File: config.mk
export PLATFORM = ihp-sg13g2
export DESIGN_NAME = awaiba_frame_packer
export DESIGN_NICKNAME = d
export VERILOG_FILES = /design/src/rtl/awaiba_frame_packer.sv
export SDC_FILE = /design/constraint.sdc
export NUM_CORES = 1
export LEC_CHECK = 0
export ABC_AREA = 0
export BUFFER_PORTS_ARGS = -buffer_cell sg13g2_buf_2
export CORE_ASPECT_RATIO = 1.25
export CORE_UTILIZATION = 50
export DETAILED_ROUTE_END_ITERATION = 7
export PLACE_DENSITY_LB_ADDON = 0.05
export SKIP_LAST_GASP = 1
export SLEW_MARGIN = 20
export SYNTH_ARGS = -nofsm -noshare
export SYNTH_HDL_FRONTEND = slang
export SYNTH_SLANG_ARGS = --single-unit
File: constraint.sdc
create_clock -name clk -period 2.8 [get_ports clk]
set_clock_uncertainty 0.2 [all_clocks]
set_input_delay 0.14 -clock clk [delete_from_list [all_inputs] [get_ports clk]]
set_output_delay 0.14 -clock clk [all_outputs]
set_load 0.02 [all_outputs]
File: src/rtl/awaiba_frame_packer.sv
// Frame packer for the Awaiba sensor channel: turns the FIFO word stream into
// framed 16-bit pixel words (sof/eol/eof) and counts framing errors.
module awaiba_frame_packer #(
  parameter int LINE_LEN    = 250,
  parameter int FRAME_LINES = 250,
  parameter int CNT_W       = 9
) (
  input  logic        clk,
  input  logic        reset,
  input  logic        sync,
  input  logic [12:0] in_data,
  input  logic        in_valid,
  output logic        in_ready,
  output logic [15:0] out_data,
  output logic        out_valid,
  input  logic        out_ready,
  output logic        out_sof,
  output logic        out_eol,
  output logic        out_eof,
  output logic        busy,
  output logic        frame_err,
  output logic [7:0]  err_cnt
);

  localparam logic [1:0] IDLE     = 2'd0;
  localparam logic [1:0] WAIT_SOL = 2'd1;
  localparam logic [1:0] LINE     = 2'd2;

  localparam logic [CNT_W-1:0] LAST_PIX  = CNT_W'(LINE_LEN - 1);
  localparam logic [CNT_W-1:0] LAST_LINE = CNT_W'(FRAME_LINES - 1);

  logic [1:0]       state;
  logic [CNT_W-1:0] pix_cnt;
  logic [CNT_W-1:0] line_cnt;
  logic             first;

  logic slot_free;
  logic accept;
  logic marker;
  logic emit;
  logic err_event;
  logic last_pix;
  logic last_line;

  assign slot_free = !out_valid || out_ready;
  // IDLE always drains the FIFO; capture states only take a word when the output slot can hold it
  assign in_ready  = !reset && ((state == IDLE) || slot_free);
  assign accept    = in_valid && in_ready;
  assign marker    = in_data[12];
  assign last_pix  = (pix_cnt == LAST_PIX);
  assign last_line = (line_cnt == LAST_LINE);
  assign busy      = (state != IDLE);

  always_comb begin
    emit      = 1'b0;
    err_event = 1'b0;
    if (sync) begin
      err_event = (state == LINE) || ((state == WAIT_SOL) && (line_cnt != '0));
    end else if (accept) begin
      emit      = ((state == WAIT_SOL) && marker) || ((state == LINE) && !marker);
      err_event = (state == LINE) && marker;
    end
  end

  always_ff @(posedge clk) begin
    if (reset) begin
      state    <= IDLE;
      pix_cnt  <= '0;
      line_cnt <= '0;
      first    <= 1'b0;
    end else if (sync) begin
      state    <= WAIT_SOL;
      pix_cnt  <= '0;
      line_cnt <= '0;
      first    <= 1'b1;
    end else if (accept) begin
      case (state)
        WAIT_SOL: begin
          if (marker) begin
            first   <= 1'b0;
            pix_cnt <= CNT_W'(1);
            state   <= LINE;
          end
        end
        LINE: begin
          if (marker) begin
            state <= IDLE;
          end else if (last_pix) begin
            pix_cnt <= '0;
            if (last_line) begin
              state <= IDLE;
            end else begin
              line_cnt <= line_cnt + CNT_W'(1);
              state    <= WAIT_SOL;
            end
          end else begin
            pix_cnt <= pix_cnt + CNT_W'(1);
          end
        end
        default: ;
      endcase
    end
  end

  // Output register: a new word only loads when the slot is free, so holding is implicit
  always_ff @(posedge clk) begin
    if (reset) begin
      out_valid <= 1'b0;
      out_data  <= '0;
      out_sof   <= 1'b0;
      out_eol   <= 1'b0;
      out_eof   <= 1'b0;
    end else if (emit) begin
      out_valid <= 1'b1;
      out_data  <= {4'b0000, in_data[11:0]};
      out_sof   <= (state == WAIT_SOL) && first;
      out_eol   <= (state == LINE) && last_pix;
      out_eof   <= (state == LINE) && last_pix && last_line;
    end else if (out_valid && out_ready) begin
      out_valid <= 1'b0;
      out_sof   <= 1'b0;
      out_eol   <= 1'b0;
      out_eof   <= 1'b0;
    end
  end

  always_ff @(posedge clk) begin
    if (reset) begin
      frame_err <= 1'b0;
      err_cnt   <= '0;
    end else begin
      frame_err <= err_event;
      if (err_event && (err_cnt != 8'hFF)) begin
        err_cnt <= err_cnt + 8'd1;
      end
    end
  end

endmodule
==> metrics.csv, run 1 <==
stage,metric,value,unit
setup_path,crit start category,input port,
worst_hold_path,hold crit path type,in -> reg,
clock_network,Setup Buffers After CTS,0,
clock_network,CTS H-tree lvls,3,
detailed_routing,"antenna viol nets, final",0,
timing,setup_tns,0,ps
setup_path,CP endpoint kind,register,
setup_path,critical path type,in -> reg,
timing,unrepaired setup endpoints after global routing,false,
timing,max-slew violation count,0,
clock_network,"Reg clk slew, reported paths",40,ps
global_route,total congestion overflow,0,
die,die height,139.7,um
global_route,antenna violations before repair,0,
clock_network,TritonCTS clock tree,done,
detailed_routing,First-pass DRT Iterations,4,
clock_network,# resized after CTS,0,
setup_path,slowest CP cell,dlygate4sd3_1,
timing,Final min period,1683,ps
clock_network,# clock sinks,46,
place,Post-DP HPWL,5.688,mm
worst_hold_path,hold path cells,3,
timing,max-fanout violation count,0,
detailed_routing,Iter 0 DRT Violations,93,
die,starting density of the core,51.72,%
clock_network,Clock Latency Late Sink,220,ps
clock_network,CTS buffer count,9,
setup_path,"slowest stage delay, CP",360,ps
synth,register area share after synthesis,51.41,%
timing,Final Hold Viols,0,
die,Die ar.,0.01659,sq mm
outcome,status,finished clean,
power_and_ir_drop,Power Dens Cells,222.1,mW/mm^2
timing,relative slew slack,87.60,%
timing,Tcrit/Tclk final,60.10,%
clock_network,Longest Clk Path Bufs,2,
power_and_ir_drop,part of the power in combinational logic,5.0,%
cells_and_area,share of cells above drive strength 1,14.70,%
die,Placeable Area,0.008475,sq mm
place,Port-buffer cells,44,
timing,# setup viols final,0,
cells_and_area,Final #Nets,399,
synth,"FF+latch count, synth",46,
setup_path,Most common cell on crit path,buf_1,
die,Rows,27,
detailed_routing,Via density,5.249,
power_and_ir_drop,sequential fraction of design power,73.7,%
power_and_ir_drop,Switching Share,14.28,%
synth,Mapped Avg Cell Area,16.48,sq um
power_and_ir_drop,Internal,1.038,mW
power_and_ir_drop,Overall Power,1.211,mW
global_route,first-pass GRT wire length,11.70,mm
power_and_ir_drop,Clk network pwr share,21.3,%
synth,Synth cell types,31,
detailed_routing,post-detailed-routing wire length,7.348,mm
detailed_routing,drc violations,0,
global_route,largest net degree at the start of global routing,9,
setup_path,Worst EP arrival,1580,ps
job,Max-Cap Viols,0,
synth,Ys Warns,1,
setup_path,Worst Path Required,2690,ps
cells_and_area,ANT cells,0,
die,die width,118.8,um
clock_network,CTS root buf,buf_4,
cells_and_area,"Core Util, Final",64.31,%
detailed_routing,via count,2000,
timing,maximum clock rate,594.3,MHz
power_and_ir_drop,maximum resistive drop on vdd,2177,uV
setup_path,Register-to-Register Path Depth,6,
die,# IOs,49,
place,routability cong.,0.4781,
power_and_ir_drop,leakage power,206.9,nW
synth,synthesized cell area,0.004384,sq mm
cells_and_area,area grow syn2layout,24.34,%
detailed_routing,wire per inst,19.29,um
global_route,number of global-route vias before repair,2031,
die,n_taps,0,
power_and_ir_drop,P_sw,0.1729,mW
setup_path,Crit Path Max Fanout,8,
timing,Slew @ Worst Pin,310.8,ps
global_route,total track usage,6.211,%
synth,Syn Inst Count,266,
setup_path,CP cell instances,dlygate4sd3_1 > buf_2 > nor2b_1 > nor2_1 > nand3_1 > buf_1 > buf_1 > nand2_1 > a21oi_1,
==> routing by layer <==
metal,track usage (%),vias to the layer above,wire (um)
Metal1,-,1124,-
Metal2,15.91,859,4042
Metal3,9.653,17,3227
Metal4,0,0,78
Metal5,0,-,0
==> metrics by stage <==
stage | setup slack (ps) | area [sq um] | hold slack (ps) | instances
after detailed placement | 1206 | 5064 | 90.78 | 355
after CTS | 1104 | 5450 | 8.943 | 381
after global placement | 1207 | 5064 | 85.04 | 355
after floorplan | 1412 | 4732 | 34.54 | 314
final | 1117 | 5450 | 24.19 | 381
after global routing | 1008 | 5450 | 26.43 | 381
==> cells in the final DEF (no fill, tap or decap), types with 3 or more instances in the layout <==
cell type / instances
dfrbpq_1: 46
tiehi: 46
buf_2: 44
nand2_1: 36
a21oi_1: 30
nor2_1: 26
nand3_1: 17
dlygate4sd3_1: 15
buf_1: 15
xor2_1: 13
nand4_1: 12
nor2b_1: 9
buf_4: 9
inv_1: 8
mux2_1: 7
o21ai_1: 7
nor3_1: 5
or2_1: 4
and3_1: 4
and4_1: 4
and2_1: 4
tielo: 4
nand2b_1: 3
a21o_1: 3
==> flip-flops by register name (all words and copies together) (netlist names) <==
| signal | count |
|---|---|
| line_cnt | 9 |
| frame_err | 1 |
| pix_cnt | 9 |
| out_data | 12 |
| out_eof | 1 |
| out_sof | 1 |
| first | 1 |
| err_cnt | 8 |
| state | 2 |
| out_eol | 1 |
| out_valid | 1 |
==> timing repair <==
action                     4_1_cts  5_1_grt
hold buffers                    15        0
setup endpoints to repair        0        0
hold endpoints to repair        18        0
==> final timing paths <==
| check | start | to | slack, ps |
|---|---|---|---|
| min reg2reg | out_data[10]$_SDFFE_PP0P_ | out_data[10]$_SDFFE_PP0P_ | 100 |
| max | out_ready | out_data[5]$_SDFFE_PP0P_ | 1120 |
| max reg2reg | state[1]$_SDFFE_PP0P_ | pix_cnt[8]$_SDFFE_PP0P_ | 1170 |
| min | reset | err_cnt[5]$_SDFFE_PP0P_ | 20 |
==> power groups by stage <==
stage | clock network (mW) | registers, mW | logic, mW
3_3_place_gp | 0 | 0.904 | 0.0470
4_1_cts | 0.272 | 0.892 | 0.0602
3_5_place_dp | 0 | 0.904 | 0.0472
5_1_grt | 0.299 | 0.891 | 0.0675
2_1_floorplan | 0 | 0.905 | 0.0324
6_report | 0.257 | 0.892 | 0.0610
==> cells by family after synthesis <==
family / share of synthesized area [%]
other: 0.3311
AOI/OAI and AO/OA: 8.858
buffers and inverters: 4.760
muxes: 2.897
xor gates and xnor gates: 4.636
and+or+nand+nor: 27.11
DFF: 51.41
==> worst max-delay path: cells and delay by family <==
| family | cells | cell delay, ps |
|---|---|---|
| buffers and inverters | 4 | 820 |
| AND/OR/NAND/NOR | 4 | 520 |
| AO/OA/AOI/OAI | 1 | 90 |
==> cell usage after synthesis <==
cell / number / area [sq um]
a21o_1: 3 / 38.10
a21oi_1: 30 / 272.2
a221oi_1: 1 / 14.52
and2_1: 4 / 36.29
and3_1: 4 / 50.80
and4_1: 4 / 58.06
buf_1: 12 / 87.09
buf_2: 3 / 27.22
buf_4: 1 / 14.52
buf_8: 2 / 47.17
dfrbpq_1: 46 / 2253
inv_1: 6 / 32.66
mux2_1: 7 / 127.0
nand2_1: 36 / 261.3
nand2b_1: 3 / 27.22
nand2b_2: 1 / 14.52
nand3_1: 17 / 154.2
nand3b_1: 1 / 12.70
nand4_1: 12 / 130.6
nor2_1: 26 / 188.7
nor2b_1: 9 / 81.65
nor3_1: 5 / 45.36
nor4_1: 2 / 21.77
nor4_2: 2 / 43.55
o21ai_1: 7 / 63.50
or2_1: 4 / 36.29
or3_1: 2 / 25.40
tiehi: 1 / 7.258
tielo: 1 / 7.258
xnor2_1: 1 / 14.52
xor2_1: 13 / 188.7
==> area by class of cell <==
cell class | count | area (sq um)
Timing Repair Buffer | 74 | 753.0
Clock buffer | 9 | 130.6
Inverter | 6 | 32.66
Tie cell | 50 | 362.9
Fill cell | 472 | 3025
Sequential cell | 46 | 2253
Multi-Input combinational cell | 194 | 1907
Clock inverter | 2 | 10.89
(Power assumes the default switching activity.)
==> inputs of run 2 (changes only) <==
==> constraint.sdc (replaced) <==
create_clock -name clk -period 1.6 [get_ports clk]
set_clock_uncertainty 0.2 [all_clocks]
set_input_delay 0.08 -clock clk [delete_from_list [all_inputs] [get_ports clk]]
set_output_delay 0.08 -clock clk [all_outputs]
set_load 0.02 [all_outputs]
==> metrics.csv, run 2 (synthesis gave the netlist of run 1 again) <==
stage,metric,value,unit
cells_and_area,Fillers,465,
place,routability cong.,0.4780,
setup_path,CP endpoint kind,register,
cells_and_area,share of cells above drive strength 1,15.31,%
detailed_routing,via count,2027,
die,n_taps,0,
clock_network,"Reg clk slew, reported paths",40,ps
cells_and_area,max reg flops,12,
global_route,Metal2 GRT Util,17.87,%
die,die width,118.8,um
power_and_ir_drop,maximum resistive drop on vdd,3446,uV
place,Port-buffer cells,44,
timing,Final Hold Viols,0,
setup_path,Crit Path Max Fanout,8,
clock_network,CTS H-tree lvls,3,
clock_network,Longest Clk Path Bufs,2,
global_route,total congestion overflow,0,
die,starting density of the core,51.72,%
cells_and_area,"commonest non-fill, non-tap cells in the layout","46 x dfrbpq_1, 46 x tiehi, 46 x buf_2, 36 x nand2_1, 30 x a21oi_1",
setup_path,"slowest stage delay, CP",350,ps
cells_and_area,"Core Util, Final",65.64,%
place,Post-DP HPWL,5.723,mm
cells_and_area,Final #Nets,410,
cells_and_area,largest register by flop count,out_data,
setup_path,crit start category,input port,
power_and_ir_drop,P_sw,0.3151,mW
global_route,number of global-route vias before repair,2083,
worst_hold_path,hold crit path type,in -> reg,
detailed_routing,wire per inst,19.31,um
power_and_ir_drop,Clk network pwr share,21.6,%
die,Placeable Area,0.008475,sq mm
detailed_routing,"antenna viol nets, final",0,
global_route,first-pass GRT wire length,12.39,mm
timing,Slew @ Worst Pin,301.3,ps
power_and_ir_drop,leakage power,200.0,nW
die,Rows,27,
detailed_routing,drc violations,0,
global_route,antenna violations before repair,0,
clock_network,CTS buffer count,9,
outcome,status,finished clean,
global_route,largest net degree at the start of global routing,9,
setup_path,Worst EP arrival,1430,ps
global_route,GRT Max-Usage Layer,Metal2,
timing,max-fanout violation count,0,
timing,maximum clock rate,656.9,MHz
timing,# setup viols final,0,
timing,worst hold slack,52.30,ps
clock_network,Clock Latency Late Sink,230,ps
clock_network,TritonCTS clock tree,done,
timing,unrepaired setup endpoints after global routing,true,
detailed_routing,First-pass DRT Iterations,4,
power_and_ir_drop,part of the power in combinational logic,5.3,%
setup_path,slowest CP cell,dlygate4sd3_1,
setup_path,critical path type,in -> reg,
die,Die ar.,0.01659,sq mm
place,pre-CTS setup slack,52.51,ps
die,die height,139.7,um
power_and_ir_drop,Power Dens Cells,383.8,mW/mm^2
timing,relative slew slack,87.98,%
timing,Final min period,1522,ps
power_and_ir_drop,Overall Power,2.135,mW
timing,Tcrit/Tclk final,95.14,%
power_and_ir_drop,sequential fraction of design power,73.1,%
timing,setup_tns,0,ps
cells_and_area,Top Registers,"out_data: 12 flops, line_cnt: 9 flops, pix_cnt: 9 flops",
power_and_ir_drop,Internal,1.820,mW
timing,final worst setup slack,77.77,ps
timing,max-slew violation count,0,
detailed_routing,post-detailed-routing wire length,7.569,mm
job,Max-Cap Viols,0,
die,# IOs,49,
setup_path,CP cell instances,dlygate4sd3_1 > buf_2 > nor2b_2 > nor2_1 > and3_1 > buf_1 > nand3_1 > a21oi_1,
power_and_ir_drop,Switching Share,14.76,%
global_route,Metal3 usage,9.870,%
cells_and_area,ANT cells,0,
clock_network,CTS root buf,buf_4,
clock_network,# clock sinks,46,
global_route,total track usage,6.699,%
global_route,Metal4 GRT Util,0,%
setup_path,Worst Path Required,1510,ps
detailed_routing,Iter 0 DRT Violations,85,
cells_and_area,area grow syn2layout,26.90,%
detailed_routing,Via density,5.171,
## run 2: final cells by class
type                            count  area [sq um]  area share, %
Multi-Input combinational cell    194          1911          34.34
Clock inverter                      2         10.89         0.1957
Clock buffer                        9         130.6          2.348
Sequential cell                    46          2253          40.51
Timing Repair Buffer               85         861.8          15.49
Inverter                            6         32.66         0.5871
Tie cell                           50         362.9          6.523
## run 2: path summary, 6_finish.rpt
check / depth (start not counted) / end / slack (ps) / from
worst max register to register: 6 / out_eol$_SDFFE_PP0P_ / 110 / out_valid$_SDFFE_PP0P_
worst min register to register: 2 / out_eof$_SDFFE_PP0P_ / 100 / out_eof$_SDFFE_PP0P_
worst max-delay path: 8 / out_eol$_SDFFE_PP0P_ / 80 / out_ready
worst min-delay path: 5 / state[1]$_SDFFE_PP0P_ / 50 / reset
## run 2: layer usage
layer / vias up / wire [um]
Metal2: 860 / 4328
Metal3: 21 / 3168
Metal5: - / 0
Metal1: 1146 / -
Metal4: 0 / 73
## run 2: stage by stage
step / instance area [sq um] / cells
2_1_floorplan: 4732 / 314
3_5_place_dp: 5108 / 360
4_1_cts: 5527 / 388
6_report: 5563 / 392
5_1_grt: 5563 / 392
3_3_place_gp: 5108 / 360
## run 2: repair_timing
item                                    CTS  global route
endpoints found under the setup margin    0            20
hold endpoints to repair                 25             0
setup buffers                             0             4
hold buffers                             17             0
resized for setup                         0             1
## run 2: worst max-delay path: cells and delay by family
family | cells | cell delay [ps]
AO/OA/AOI/OAI | 1 | 80
buffers and inverters | 3 | 610
AND/OR/NAND/NOR | 4 | 660
## run 2: power by group through the flow
stage	registers, mW	clock network, mW	logic (mW)
2_1_floorplan	1.58	0	0.0567
3_3_place_gp	1.58	0	0.0851
3_5_place_dp	1.58	0	0.0857
4_1_cts	1.56	0.480	0.111
5_1_grt	1.56	0.526	0.126
6_report	1.56	0.460	0.114
